<file path="config.mk">
export PLATFORM = asap7
export DESIGN_NAME = rom_burst_reader
export DESIGN_NICKNAME = d
export VERILOG_FILES = /design/src/rtl/rom_burst_reader.sv
export SDC_FILE = /design/constraint.sdc
export NUM_CORES = 1
export LEC_CHECK = 0
export ABC_CLOCK_PERIOD_IN_PS = 344
export BUFFER_PORTS_ARGS = -buffer_cell BUFx4_ASAP7_75t_R
export CAP_MARGIN = 20
export CORE_MARGIN = 0.75
export CORE_UTILIZATION = 60
export CORNER = BC
export DETAILED_ROUTE_END_ITERATION = 16
export GPL_TIMING_DRIVEN = 0
export PLACE_DENSITY = 0.86
export REMOVE_ABC_BUFFERS = 1
export SLEW_MARGIN = 10
export SYNTH_ARGS = -nofsm -noshare
export SYNTH_HDL_FRONTEND = slang
export SYNTH_SLANG_ARGS = --single-unit
export TNS_END_PERCENT = 30
</file>
<file path="constraint.sdc">
# times in ps, capacitances in fF
create_clock -name clk -period 344 [get_ports clk]
set_clock_uncertainty 20 [all_clocks]
set_input_delay 0 -clock clk [delete_from_list [all_inputs] [get_ports clk]]
set_output_delay 0 -clock clk [all_outputs]
set_load 5 [all_outputs]
</file>
<file path="src/rtl/rom_burst_reader.sv">
// rom_burst_reader
//
// Reads a burst of consecutive words from a small constant ROM and presents
// them on a registered valid/ready output port.
//
// Word a of the ROM holds (a*5 + 3) mod 2^DATA_W for a in 0..DEPTH-1.
// A burst is requested in IDLE with start=1. If start_addr is in range, the
// block moves to RUN. It then streams burst_len+1 words, starting at
// start_addr and wrapping from DEPTH-1 back to 0. An out-of-range request is
// rejected: err is raised and done pulses, and no data is produced.
//
// Ports
//   clk         in   sole clock, rising edge
//   rst_n       in   synchronous active-low reset
//   start       in   burst request, sampled only while idle
//   start_addr  in   [ADDR_W] first word address
//   burst_len   in   [LEN_W]  words in burst minus one
//   dout_ready  in   consumer accepts dout this cycle
//   dout        out  [DATA_W] registered read data, retained when not valid
//   dout_valid  out  dout holds a word not yet accepted
//   busy        out  burst in progress
//   done        out  one-cycle pulse after the last word is accepted or a
//                    request is rejected
//   err         out  last request was rejected; cleared by the next
//                    accepted start

module rom_burst_reader #(
    parameter int unsigned DATA_W = 8,
    parameter int unsigned ADDR_W = 4,
    parameter int unsigned DEPTH  = 16,
    parameter int unsigned LEN_W  = 4
) (
    input  logic              clk,
    input  logic              rst_n,
    input  logic              start,
    input  logic [ADDR_W-1:0] start_addr,
    input  logic [LEN_W-1:0]  burst_len,
    input  logic              dout_ready,
    output logic [DATA_W-1:0] dout,
    output logic              dout_valid,
    output logic              busy,
    output logic              done,
    output logic              err
);

    // The ROM spans the full address space. Entries at or beyond DEPTH are
    // never addressed. They exist only so that indexing with addr_q never
    // leaves the array.
    localparam int unsigned SPAN = 2 ** ADDR_W;

    localparam logic [ADDR_W:0]   DEPTH_LIM = (ADDR_W + 1)'(DEPTH);
    localparam logic [ADDR_W-1:0] LAST_ADDR = ADDR_W'(DEPTH - 1);

    typedef enum logic [0:0] {
        StIdle,
        StRun
    } state_e;

    state_e            state_q;
    logic [ADDR_W-1:0] addr_q;
    // Words still to be read from the ROM. This needs one extra bit because
    // a full burst holds 2^LEN_W words.
    logic [LEN_W:0]    remaining_q;

    logic              addr_ok;
    logic              issue;
    logic [ADDR_W-1:0] next_addr;

    logic [DATA_W-1:0] rom [SPAN];

    for (genvar a = 0; a < SPAN; a++) begin : g_rom
        if (a < DEPTH) begin : g_word
            assign rom[a] = DATA_W'(a * 5 + 3);
        end else begin : g_pad
            assign rom[a] = '0;
        end
    end

    always_comb begin
        addr_ok = ({1'b0, start_addr} < DEPTH_LIM);
    end

    // A read goes out whenever words remain and the output register is free.
    // The register is free when it is empty or when it is being emptied on
    // this same edge. This gives back-to-back words with no bubble.
    always_comb begin
        issue = 1'b0;
        if ((state_q == StRun) && (remaining_q != '0) && (!dout_valid || dout_ready)) begin
            issue = 1'b1;
        end
    end

    always_comb begin
        next_addr = (addr_q == LAST_ADDR) ? '0 : addr_q + ADDR_W'(1);
    end

    always_ff @(posedge clk) begin
        if (!rst_n) begin
            state_q     <= StIdle;
            addr_q      <= '0;
            remaining_q <= '0;
            dout        <= '0;
            dout_valid  <= 1'b0;
            busy        <= 1'b0;
            done        <= 1'b0;
            err         <= 1'b0;
        end else begin
            done <= 1'b0;
            case (state_q)
                StIdle: begin
                    if (start) begin
                        if (addr_ok) begin
                            state_q     <= StRun;
                            addr_q      <= start_addr;
                            remaining_q <= (LEN_W + 1)'(burst_len) + (LEN_W + 1)'(1);
                            busy        <= 1'b1;
                            err         <= 1'b0;
                        end else begin
                            err  <= 1'b1;
                            done <= 1'b1;
                        end
                    end
                end

                StRun: begin
                    if (issue) begin
                        dout        <= rom[addr_q];
                        dout_valid  <= 1'b1;
                        addr_q      <= next_addr;
                        remaining_q <= remaining_q - (LEN_W + 1)'(1);
                    end else if (dout_valid && dout_ready) begin
                        // The final word is being accepted and nothing is
                        // left to read. dout keeps its value after this.
                        dout_valid <= 1'b0;
                        if (remaining_q == '0) begin
                            state_q <= StIdle;
                            busy    <= 1'b0;
                            done    <= 1'b1;
                        end
                    end
                end

                default: begin
                    state_q <= StIdle;
                end
            endcase
        end
    end

endmodule

</file>
# ---- Word level (Yosys, flattened, before mapping)
# Memories as Yosys holds them, arrays and structs flattened. A register that Yosys moved wholly into a read port is not among the register bits.
# Cells that the tools add are included.
dict set report totals {
  reg_bits 13
  romBits 128
  inputBits 12
  output_inout_bits 12
  word_cells 55
  mem_count 1
}
dict set report op_classes {
  addsub 3
  n_eq_ne 6
  muxes 24
  bitwise_logic 2
  reduce_logical 13
}
# name depth word_bits read_ports rd_ports_with_merged_regs write_ports line_no
set mem_list {}
lappend mem_list {{(name not given)} 16 8 1 1 0 127} ;# dout <= rom[addr_q];
# operator count
set ops {}
lappend ops {{$mux 1} 14}
lappend ops {{$mux 4} 3}
lappend ops {{$mux 5} 2}
lappend ops {{$pmux 5 s2} 1}
lappend ops {{$pmux 4 s2} 1}
lappend ops {{$ne 2x1->1 const B} 3}
lappend ops {{$pmux 1 s2} 3}
lappend ops {{$reduce_and 2->1} 3}
lappend ops {{$add 4x1->5 const B} 1}
lappend ops {{$logic_not 5->1} 1}
lappend ops {{$not 4->5} 1}
lappend ops {{$reduce_bool 5->1} 1}
lappend ops {{$sub 5x1->5 const B} 1}
lappend ops {{$add 4x1->4 const B} 1}
lappend ops {{$eq 4x4->1 const B} 1}
lappend ops {{$ne 2x2->1 const B} 2}
lappend ops {{$reduce_and 4->1} 1}
lappend ops {{$logic_and 1x1->1} 3}
lappend ops {{$logic_not 1->1} 2}
lappend ops {{$reduce_bool 2->1} 1}
lappend ops {{$logic_or 1x1->1} 1}
lappend ops {{$not 1->1} 1}

# ---- Depth between registers and ports, before layout
# Gate-level depths: netlist (run 1).
dict set report logic_depth {
  word_depth 6
  mapped_depth 7
  depth_no_buf 5
}

# ---- Worst setup path before layout (run 1)
# Ideal clock, no wire load.
dict set report synth_path {
  kind {register to register}
  startpoint {register remaining_q[3]}
  endpoint {register remaining_q[4]}
  setup_ps 15.1
  t_arrival_ps 162.0
  t_required_ps 308.9
  slack_ps 146.9
  path_stages_with_launch 7
  path_buffers 1
  period_less_slack_ps 197.1
  path_cell_list {DFFHQNx1 AND5x2 OA31x2 BUFx3 AND2x2 AO21x1 OA21x2}
}
dict set report synth_between {
  elab_chain_cells 6
  elab_cells_between_ends 9
  cone_classes {add/sub: 1; eq/ne: 1; mux: 3; reduce/logical: 4}
}
# item line_no
set synth_rtl {}
lappend synth_rtl {{start: declaration} 63} ;# logic [LEN_W:0] remaining_q;
lappend synth_rtl {{start signal: assignment} 115} ;# remaining_q <= (LEN_W + 1)'(burst_len) + (LEN_W + 1)'(1);
lappend synth_rtl {{start signal: assignment} 130} ;# remaining_q <= remaining_q - (LEN_W + 1)'(1);
lappend synth_rtl {{parallel branches: the longest is 6 deep, another holds $sub 5x1->5} n/a}
# Parallel ways; which one is timed is not known. The select of a mux whose other input is x is not followed.
# A chain may end at the register's enable or synchronous reset.

# ---- Final worst setup path (run 1)
dict set report layout_path {
  startpoint {register state_q}
  endpoint {register remaining_q[0]}
}
dict set report layout_between {
  elab_chain_cells 5
  elab_cells_between_ends 8
  cone_classes {eq/ne: 2; mux: 2; bitwise: 1; reduce/logical: 3}
}
# item line_no
set layout_rtl {}
lappend layout_rtl {{start: declaration} 59} ;# state_e state_q;
lappend layout_rtl {{start signal: assignment} 99} ;# state_q <= StIdle;
lappend layout_rtl {{start signal: assignment} 113} ;# state_q <= StRun;
lappend layout_rtl {{start signal: assignment} 136} ;# state_q <= StIdle;
lappend layout_rtl {{$logic_and 1x1->1 (2 in a row)} 88} ;# if ((state_q == StRun) && (remaining_q != '0) && (!dout_valid || dout_ready)) begin
lappend layout_rtl {{$mux 1} 88}
lappend layout_rtl {{$ne 2x1->1 (no line)} n/a}
lappend layout_rtl {{$reduce_and 2->1 (no line)} n/a}
# Several ways; a longest one is shown, not always the timed one.

==> results by stage, run 1 <==
Clock tree:
- The clock tree from TritonCTS is done.
- The tree is rooted in a BUFx2.
- The number of buffers added by the clock tree synthesis step is 3.
- The number of clock sinks is 20.
- Buffers inserted to repair hold after CTS numbered 19.
- CTS built an H-tree with a depth of 1.
- The post-CTS setup-driven buffer insertion count is 0.
- The buffer levels on the longest clock path is 2.
- The insertion delay of the later-clocked pin in the worst-skew pair is 35 ps.
- After clock tree synthesis, the clock-pin slew on the worst setup and hold paths is 26 ps.
- The post-CTS resize count is 0.

Synth:
- The share of the synthesized area in the top cell type is 33.0%.
- After synthesis, the cell types taking the most area are DFFHQNx1 (33%), NAND2x1 (7.9%), OA211x2 (7.9%).
- Synthesis produced 144 cells.
- The leading area contributor after synthesis is DFFHQNx1.
- The commonest register cell after synthesis is DFFHQNx1.
- The flop and latch count out of synthesis is 20.
- The most common cell in the synthesized netlist is DFFHQNx1.
- Summing the sequential cell areas from Yosys gives 33.0% of the chip area.
- The number of synthesis warnings is 1.
- The commonest cells after synthesis are DFFHQNx1 (20), INVx1 (18), NAND2x1 (16).
- Averaged over all synthesized cells, the footprint is 0.123 sq um.
- The async set-or-reset flop fraction in the synthesized netlist is 0%.
- The mapped netlist covers 17.7 sq um.
- The number of distinct library cell variants in the gate-level netlist after synthesis is 26.

Setup path:
- The required time at the endpoint of the critical path is 352 ps.
- The cell type group with the largest total delay on the critical path is simple AND/OR/NAND/NOR gates.
- The endpoint arrival time on the critical path is 279 ps.
- The type of origin of the critical path is a register.
- The critical path's largest stage delay is 84 ps.
- In this run the worst path has a maximum fanout of 19.
- Walking the worst path, the cells encountered are OR3x1 -> NAND2x2 -> OA211x2 -> OA21x2 -> BUFx2.
- The slowest stage of the critical path is the DFFHQNx1 cell.
- The number of buffers and inverters on the critical path is 1.
- The sort of element at the end of the critical path is a register.
- The critical path is of the reg -> reg type.

STA:
- The final hold violation count is 0.
- Setup total negative slack on the finished layout was measured at 0 ps.
- For the pin with the worst max-slew slack, the measured transition is 121 ps.
- Static timing analysis puts the maximum clock frequency at 3690 MHz.
- Subtracting the final worst setup slack from the clock period gives 271 ps.
- Setup violations remaining at the end of the flow were counted as 0.
- The number of max-slew violations in the final report came to 0.
- The worst path setup slack after routing is between 70 and 80 ps.
- The worst pin sits at a relative slew slack of 62.3%.
- Setup repair after global routing left no endpoint under its margin.
- After layout, the worst path uses 78.7% of the clock period.

Pwr:
- Cell internal power was estimated by the tool at 177 uW.
- The clock network fraction of design power is about 18%.
- Combinational logic burns 37.6% of the power.
- The sequential power share is between 40% and 50%.
- Power comes to 263 uW.
- Across the VDD grid, the largest voltage drop is 0.00560 V.
- The power per cell area is 12,100 nW/um^2.
- The analysis attributes to cell leakage a power of 13.6 nW.
- The net switching power figure is 86.3 uW.
- Of the total power, the share spent switching nets is 32.8%.

Worst hold path:
- The path class of the lowest-slack min-delay path is in -> reg.

Global route:
- The number of global-route vias before repair is 1,316.
- The layer flagged by global routing as most heavily used is M3.
- The global-route usage over all layers is 8.09%.
- The first global-routing pass estimated 522 um of wire.
- The maximum number of pins on one net before global-route repair is 21.
- After global routing the overflow that remains totals 0.
- The M3 global-route usage is 18.7%.
- The M2 track demand over resource in global routing is 15.3%.
- The M4 layer usage reported by global route is 1.99%.

Drt:
- The count of routing violations after the opening detailed-route iteration is 38.
- The final layout contains routed wiring with a total length of 293 um.
- In this run the remaining antenna-violating nets after routing total 0.
- The first detailed-routing pass ran for 2 iterations.
- Wire segments on M4 add up to 18 um in the final route.
- For this block, wires on M2 add up to between 100 and 150 um.
- After detailed routing, the average wire length per cell comes to 1.36 um.
- The length of routed M3 wiring is approximately 160 um.
- The routed via count divided by cell count is around 6.1.
- The routed layout has 1,321 vias.
- For this run, design rule violations remaining after detail routing come to 0.

Placed design:
- The global placer's final weighted congestion is 0.471.
- The quantity of I/O buffers inserted on ports is 21.
- The pre-CTS worst setup slack is around 86 ps.
- The detailed-placement wirelength estimate is about 200 um.

Job:
- Max-cap violations in this run came to 0.

Floorplan:
- The starting density of the core is 63.7%.
- The floorplan step defined a die boundary enclosing 47.9 sq um.
- 24 I/O pins were placed.
- The die extent in x is 6.92 um.
- From bottom edge to top edge, the die measures 6.92 um.
- The count of standard-cell rows is 19.
- The area of the core is between 20 and 30 sq um.

Layout:
- Relative to the synthesized area, the layout overhead comes to 23.2%.
- The fraction of layout instances using a drive strength above 1 is 49.4%.
- The fill cell instance count of the final layout is around 150.
- 0 antenna diodes ended up in the layout.
- At the end of the flow, the number of nets in the layout was about 190.
- Measured on the finished design, the core utilization comes to approximately 80%.

Run status:
- The flow ran to the end, and the final reports show no timing, DRC or antenna violations.
[power by group through the flow]
stage	sequential [mW]	combinational (mW)	clock (mW)
6_report	0.117	0.0990	0.0474
5_1_grt	0.118	0.103	0.0500
4_1_cts	0.117	0.0986	0.0473
3_5_place_dp	0.120	0.0933	0
3_3_place_gp	0.120	0.0924	0
2_1_floorplan	0.118	0.0741	0
[area by class of cell]
| cell class | count | area [sq um] | area share, % |
|---|---|---|---|
| Inverter | 18 | 0.787 | 3.62 |
| Sequential cell | 20 | 5.83 | 26.8 |
| Timing Repair Buffer | 41 | 3.60 | 16.6 |
| Multi-Input combinational cell | 93 | 10.0 | 46.0 |
| Clock buffer | 4 | 0.335 | 1.54 |
| Tap cell | 38 | 1.11 | 5.09 |
| Tie cell | 2 | 0.0875 | 0.402 |
[through the flow]
| stage | area (sq um) | cells | hold slack, ps |
|---|---|---|---|
| after floorplan | 16.7 | 133 | -19.8 |
| after global placement | 20.0 | 192 | 11.0 |
| after detailed placement | 20.0 | 192 | 11.4 |
| after CTS | 21.7 | 215 | 0.0977 |
| after global routing | 21.8 | 216 | 1.49 |
| final | 21.8 | 216 | 1.42 |
[tightest hold or removal path, cell delays in order]
cell     delay (ps)
BUFx2            10
BUFx4            17
AO221x1          19
OA211x2          23
[state kept, by name, summed over array words and instances, names as in the netlist]
| signal | cells |
|---|---|
| dout | 7 |
| remaining_q | 5 |
| state_q | 1 |
| addr_q | 4 |
| dout_valid | 1 |
| done | 1 |
| busy | 1 |
[layer usage]
layer	share of wire [%]	vias up
M1	-	548
M4	6.1	13
M7	0	-
M2	37	712
M3	54	48
M5	2.4	0
M6	0	0
[cell families (layout without fill, tap and decap cells)]
kind of cell,Yosys count,count (layout),share of synthesized area (%)
compound gates,39,39,25.0
xor+xnor,7,7,6.36
buf+inv,30,63,10.1
flops,20,20,33.0
other cells,1,2,0.248
simple gates,47,47,25.3
[path summary, 6_finish.rpt]
check	start	to	slack [ps]	depth (start not counted)
worst min-delay path	start_addr[0]	addr_q[0]$_SDFFE_PN0P_	1	4
worst max register to register	state_q$_SDFF_PN0_	remaining_q[0]$_SDFFE_PN0P_	73	5
worst max-delay path	state_q$_SDFF_PN0_	remaining_q[0]$_SDFFE_PN0P_	73	5
worst min register to register	busy$_SDFFE_PN0P_	busy$_SDFFE_PN0P_	29	2
[cell usage in the layout (no fill, tap or decap), drive strengths merged]
cell,Yosys,layout
BUF,12,45
AND3,7,7
INV,18,18
OA222,1,1
XNOR2,5,5
XOR2,2,2
AO32,3,3
OR2,1,1
AO221,1,1
AO21,7,7
OA211,12,12
AOI21,3,3
AND5,2,2
NAND2,18,18
OR3,6,6
OA31,1,1
AND2,10,10
DFFHQN,20,20
NOR2,3,3
OA21,8,8
OAI21,3,3
TIELO,1,2
Note: power is estimated with default switching activity, not from simulation.
==> inputs of run 2 (changes only) <==
ABC_CLOCK_PERIOD_IN_PS = 270   (was 344)
CORE_UTILIZATION = 56   (was 60)
PLACE_DENSITY = 0.81   (was 0.86)
clock period = 270 ps   (was 344 ps; I/O delays follow)
==> run 2 against run 1 <==
  * Fmax is 5.4% higher
  * Die area up 5.6%
  * Hold slack improved by 0.21 ps
  * Flip-flop and latch count is the same
  * Sequential power grew 27%
  * Setup slack got worse by 60 ps
  * Wire length down 0.34%
  * Highest routed layer unchanged
  * Sequential share of layout area barely moved
  * Critical path type unchanged
==> results by stage, run 2 (synthesis gave the netlist of run 1 again) <==
Placed design:
- The quantity of I/O buffers inserted on ports is 21.
- The detailed-placement wirelength estimate is 199 um.
- The number of placed instances, taps included, is 194.
- The global placer's final weighted congestion is 0.474.

STA:
- Subtracting the final worst setup slack from the clock period gives 257 ps.
- Setup violations remaining at the end of the flow were counted as 0.
- The actual transition at the worst max-transition pin is 121 ps.
- The number of max-slew violations in the final report is 0.
- The highest clock rate is 3890 MHz.
- The max-slew headroom at the worst pin is between 60 and 70%.
- Setup repair after global routing left no endpoint under its margin.
- In the finished design, the share of the clock period the worst path needs comes to 95.2%.
- The total negative slack is 0 ps.
- The final hold violation count was 0.

Layout:
- Relative to the synthesized area, the layout overhead comes to 23.3%.
- The largest registers in the layout are dout (7), remaining_q (5), addr_q (4).
- The most common library cell in the layout ignoring fill and taps is BUFx2.
- The final design utilization is 72.5%.
- The top cell types in the final layout, fill and taps aside, are BUFx2 (23), BUFx4 (21), DFFHQNx1 (20).
- The fraction of layout instances using a drive strength above 1 is between 40% and 50%.
- The number of standard cells in the layout, taps in and fillers out is 218.
- The number of flip-flops under the largest register name is 7.
- The total number of nets in the final design is 191.
- The number of antenna cells inserted is 0.
- The register with the most flip-flops is dout.

Drt:
- The detailed-route wire length per cell is 1.34 um.
- Across all layers, the routed design uses around 1,300 vias.
- In the routed design, unresolved DRC markers number 0.
- The wire length after detailed routing is 292 um.
- The topmost layer with routed signal wires is M5.
- The M4 layer wire length in the routed design is 19 um.
- After detailed routing, the wire length on M2 is about 110 um.
- In this run the remaining antenna-violating nets after routing total 0.
- Detailed routing placed a total of 153 um of wire on M3.
- Using the TritonRoute via totals, the vias-per-cell ratio works out to a little over 6.
- The detailed router finished its first iteration with 58 violations.
- Before antenna repair, the detailed router went through 2 iterations.

Pwr:
- The power per cell area is 15,200 nW/um^2.
- The standby leakage power is 13.6 nW.
- Across the VDD grid, the largest voltage drop is 0.00842 V.

Floorplan:
- For this configuration, the core starts out at a cell density of 58.8%.
- In this run the core area contains 20 standard-cell rows.
- The area of the core is around 30 sq um.
- The area enclosed by the die boundary is 50.6 sq um.
- The die height is 7.12 um.
- In this run the count of I/O pins placed on the die edge is 24.
- The die extent in x is 7.12 um.

Global route:
- The maximum number of pins on one net before global-route repair is 21.
- The number of global-route vias before repair was around 1,300.
- The global-route usage over all layers is 7.79%.
- The first global-routing pass estimated between 500 and 600 um of wire.
- After global routing the overflow that remains totals 0.

Clock tree:
- Counting every sink on the clock net gives 20.
- TritonCTS built the clock tree.
- The clock transition at the register clock pins on the worst setup and hold paths after CTS is 29 ps.
- The insertion delay of the later-clocked pin in the worst-skew pair is 36 ps.
- The post-CTS resize count is 0.
- Once the clock tree was built, the setup fixing pass inserted 0 buffers.
- Clock tree synthesis inserted a total of 3 buffers.
- In this run the number of H-tree levels came out at 1.
- The buffer cell driving the clock tree root is BUFx2.
- The clock passes through at most 2 buffers.

Job:
- The max-capacitance violation count is 0.

Run status:
- The flow ran to the end, and the final reports show no timing, DRC or antenna violations.

Setup path:
- The number of buffer and inverter stages on the critical path is 0.
- Walking the worst path, the cells encountered are OR3x1 -> NAND2x2 -> OA211x2 -> OA21x2.
- The critical path's largest stage delay is 85 ps.
- For the worst setup path, the data arrival time is 268 ps.
- For the worst setup path, the data required time is around 280 ps.
- The slowest library cell on the worst path is DFFHQNx1.
- The category of the most critical setup path is reg -> reg.
- The sort of element at the end of the critical path is a register.
- The highest net fanout along the worst path is 19.
- The cell type group with the largest total delay on the critical path is simple AND/OR/NAND/NOR gates.
- STA classifies the critical path startpoint as a register.

Worst hold path:
- The tightest min-delay check is of the in -> reg type.
-- run 2: cell types whose count changed in the layout (fill, tap and decap cells not counted), sizes merged --
cell  change
BUF       -1
INV       +1
-- run 2: cell type report --
class	instances	area, sq um
multi-input combinational	93	10.0
fill	164	8.27
timing repair buffer	41	3.60
sequential	20	5.83
tie	2	0.0875
tap	40	1.17
clock inverter	1	0.0729
clock buffer	3	0.219
inverter	18	0.787
-- run 2: worst paths after layout --
kind / start / to / slack [ps] / depth (start not counted)
max: state_q$_SDFF_PN0_ / remaining_q[0]$_SDFFE_PN0P_ / 13 / 4
min: dout_ready / dout_valid$_SDFFE_PN0P_ / 2 / 6
max reg2reg: state_q$_SDFF_PN0_ / remaining_q[0]$_SDFFE_PN0P_ / 13 / 4
min reg2reg: busy$_SDFFE_PN0P_ / busy$_SDFFE_PN0P_ / 30 / 2
-- run 2: layer usage --
| metal | GRT usage [%] | vias to the layer above |
|---|---|---|
| M5 | 3.48 | 0 |
| M4 | 1.93 | 16 |
| M6 | 0 | 0 |
| M7 | 0 | - |
| M2 | 14.9 | 706 |
| M1 | - | 548 |
| M3 | 17.3 | 53 |
-- run 2: per-stage QoR --
| stage | hold WS, ps | setup WS, ps | power, mW | area (sq um) |
|---|---|---|---|---|
| final | 1.64 | 12.9 | 0.330 | 21.8 |
| after global routing | 1.43 | 4.73 | 0.340 | 21.8 |
| after CTS | 0.287 | 12.7 | 0.330 | 21.8 |
| after detailed placement | 11.4 | 10.2 | 0.272 | 20.0 |
| after global placement | 11.1 | 11.4 | 0.271 | 20.0 |
| after floorplan | -19.8 | 28.3 | 0.245 | 16.7 |
-- run 2: worst register-to-register path, stage delays in order, from the launching register on --
cell and delay [ps]:
DFFHQNx1 85, OR3x1 75, NAND2x2 31, OA211x2 25, OA21x2 16
-- run 2: power by group --
part | switching, mW | internal [mW] | leakage (nW)
clock network | 0.0384 | 0.0173 | 0.179
logic | 0.0543 | 0.0711 | 10.2
registers | 0.0188 | 0.130 | 3.24
-- run 2: timing repair --
item,4_1_cts,5_1_grt
hold buffers,20,0
endpoints found under the setup margin,0,0
endpoints found under the hold margin,20,0
==> inputs of run 3 (changes only) <==
CORE_MARGIN = 2.5   (was 0.75)
==> run 3 against run 2 <==
  * Core utilization increased by 0.92 points
  * Global-route usage shrank 4.0 points
  * Clock power grew 9.2%
  * Sequential power about the same
  * Setup slack improved by 1.5 ps
  * Sequential share of layout area is 0.34 points lower
  * Critical path depth increased by 2
  * Largest cell class unchanged
  * Largest power group unchanged
==> results by stage, run 3 (synthesis gave the netlist of run 1 again) <==
Run status:
- The flow ran to the end, and the final reports show no timing, DRC or antenna violations.

STA:
- The final hold violation count is 0.
- Setup repair after global routing left no endpoint under its margin.
- The shortest period the worst path allows is about 260 ps.
- The highest clock rate is a little under 4000 MHz.
- The actual transition at the worst max-transition pin is between 100 and 150 ps.
- Setup violations remaining at the end of the flow were counted as 0.
- The share of the clock period used by the worst path after layout is a little over nine tenths.
- After routing, the total negative slack on setup checks comes to 0 ps.
- The number of max-slew violations in the final report is 0.
- The worst pin sits at a relative slew slack of 61.8%.
- The worst hold slack is 2.44 ps.

Worst hold path:
- For hold timing, the worst endpoint is dout_valid$_SDFFE_PN0P_.
- The worst hold path depth is 6.
- The tightest min-delay check is of the in -> reg type.
- The worst hold path begins at dout_ready.

Pwr:
- For this design the ratio of total power to cell area is 15,300 nW/um^2.
- IR analysis of the VDD net gives a maximum drop of 0.00745 V.
- The analysis attributes to cell leakage a power of 13.8 nW.

Global route:
- The first-pass GRT wire length is 571 um.
- The global-route usage over all layers is roughly 3.8%.
- Entering global routing, the biggest net connects 21 pins.
- The remaining global-route overflow is 0.
- The number of global-route vias before repair was 1,258.

Setup path:
- The slowest library cell on the worst path is DFFHQNx1.
- The critical path goes through NAND2x2 -> OA31x2 -> AO32x1 -> BUFx2 -> OA21x2 -> BUFx2.
- The worst setup path is captured at a register.
- STA puts the critical path data required time at about 280 ps.
- In this design, the critical path's most frequently occurring cell is BUFx2.
- On the worst path, the slowest cell contributes a delay of 84 ps.
- Grouping stages by cell kind, the critical path spends the most delay in flip-flops.
- The worst-case reg-to-reg path depth is 6.
- The critical path contains buffers and inverters numbering 2 combined.
- Setup slack on the worst reg-to-reg path comes out at 14 ps.
- In this run the critical register-to-register path is captured at addr_q[1]$_SDFFE_PN0P_.
- The highest net fanout along the worst path is 19.
- In this run the critical register-to-register path is launched from state_q$_SDFF_PN0_.
- The type of origin of the critical path is a register.
- The category of the most critical setup path is reg -> reg.
- Data arrives at the worst endpoint at 265 ps.

Drt:
- For this run, design rule violations remaining after detail routing come to 0.
- The count of routing violations after the opening detailed-route iteration is 25.
- Detailed routing inserted a total of about 1,300 vias.
- Dividing the detail-routed via count by the number of cells gives roughly 6.
- The detailed-route wire length per cell is 1.56 um.
- Before antenna repair, the detailed router went through 4 iterations.
- The number of nets with antenna violations after detailed routing is 0.
- The wire length after detailed routing is 344 um.

Clock tree:
- The insertion delay of the later-clocked pin in the worst-skew pair is 35 ps.
- The root buffer cell chosen for the clock tree is BUFx2.
- TritonCTS built the clock tree.
- The post-CTS setup-driven buffer insertion count is 0.
- Clock-pin slew was measured on the worst setup and hold paths at 27 ps.
- The number of H-tree levels is 1.
- The number of clock sinks is 20.
- The buffer levels on the longest clock path is 2.
- TritonCTS created 3 clock buffers.

Job:
- The max-capacitance violation count is 0.

Layout:
- The relative area change from synthesis to final layout is 24.9%.
- In the final layout, the registers with the most flip-flops are dout (7), remaining_q (5), addr_q (4).
- In the final layout, the share of cells above drive strength 1 is 50.8%.
- Ranked by flip-flop count, first place goes to dout.
- The repair_antennas step left the layout with diodes totalling 0.
- The top cell types in the final layout, fill and taps aside, are BUFx2 (26), BUFx4 (21), DFFHQNx1 (20).
- The final layout contains 194 nets.
- Leaving out fill and tap cells, the most frequent cell in the layout is BUFx2.
- The register with the most flip-flops in the layout has 7 of them.

Floorplan:
- From left edge to right edge, the die measures 10.6 um.
- The area of the core is 30.0 sq um.
- The floorplan step defined a die boundary enclosing 113 sq um.
- The initialized floorplan defines 20 standard-cell rows.
- The boundary pin count is 24.
- The die height is 10.6 um.
- The starting density of the core is 58.8%.

Placed design:
- Once detailed placement completed, the half-perimeter wirelength came to 248 um.
- Routability-driven placement finished with a final weighted congestion of 0.455.
- In this run the tool buffered the top-level ports with 21 buffer cells.
## run 3: worst max-delay path by stage
| stage | startpoint | to | slack (ps) | depth (start not counted) |
|---|---|---|---|---|
| global route | state_q$_SDFF_PN0_ | addr_q[1]$_SDFFE_PN0P_ | 10 | 6 |
| detailed placement | state_q$_SDFF_PN0_ | remaining_q[0]$_SDFFE_PN0P_ | 10 | 4 |
| finish | state_q$_SDFF_PN0_ | addr_q[1]$_SDFFE_PN0P_ | 14 | 6 |
| global placement | state_q$_SDFF_PN0_ | remaining_q[0]$_SDFFE_PN0P_ | 11 | 4 |
| CTS | state_q$_SDFF_PN0_ | remaining_q[3]$_SDFFE_PN0P_ | 4 | 5 |
| floorplan | state_q$_SDFF_PN0_ | remaining_q[0]$_SDFFE_PN0P_ | 28 | 4 |
## run 3: timing repair
item	in CTS	in global routing
gates resized for setup	0	1
hold buffers	23	0
endpoints found under the setup margin	0	2
hold endpoints to repair	20	0
## run 3: through the flow
| step | area (sq um) | worst slack, ps | instances | util, % | power, mW |
|---|---|---|---|---|---|
| detailed placement | 20.0 | 9.97 | 194 | 66.7 | 0.273 |
| global placement | 20.0 | 11.1 | 194 | 66.7 | 0.271 |
| global route | 22.0 | 10.1 | 221 | 73.4 | 0.348 |
| finish | 22.0 | 14.4 | 221 | 73.4 | 0.337 |
| floorplan | 16.7 | 28.3 | 133 | - | 0.245 |
| CTS | 22.0 | 3.68 | 221 | 73.3 | 0.337 |
## run 3: metal layers
layer,vias up,GRT usage (%),wire length (um)
M2,699,7.37,124
M7,-,0,0
M5,0,2.18,23
M6,0,0,0
M3,63,7.83,167
M1,554,-,-
M4,16,1.29,28
## run 3: worst min-delay path: cells and delay by family
family / cells / cell delay [ps]
buffers and inverters: 3 / 40
AO/OA/AOI/OAI: 2 / 18
AND/OR/NAND/NOR: 1 / 13
## run 3: cell type report
| cell class | count | area (sq um) |
|---|---|---|
| fillers | 170 | 7.99 |
| multi-input cells | 93 | 10.0 |
| well taps | 40 | 1.17 |
| clock buffers | 4 | 0.335 |
| repair buffers | 44 | 3.82 |
| inverters | 18 | 0.787 |
| flip-flops and latches | 20 | 5.83 |
| tie cells | 2 | 0.0875 |
## run 3: power breakdown
part,switching (mW),internal [mW],total [mW]
Clock,0.0368,0.0240,0.0608
Sequential,0.0189,0.130,0.149
Combinational,0.0554,0.0722,0.128
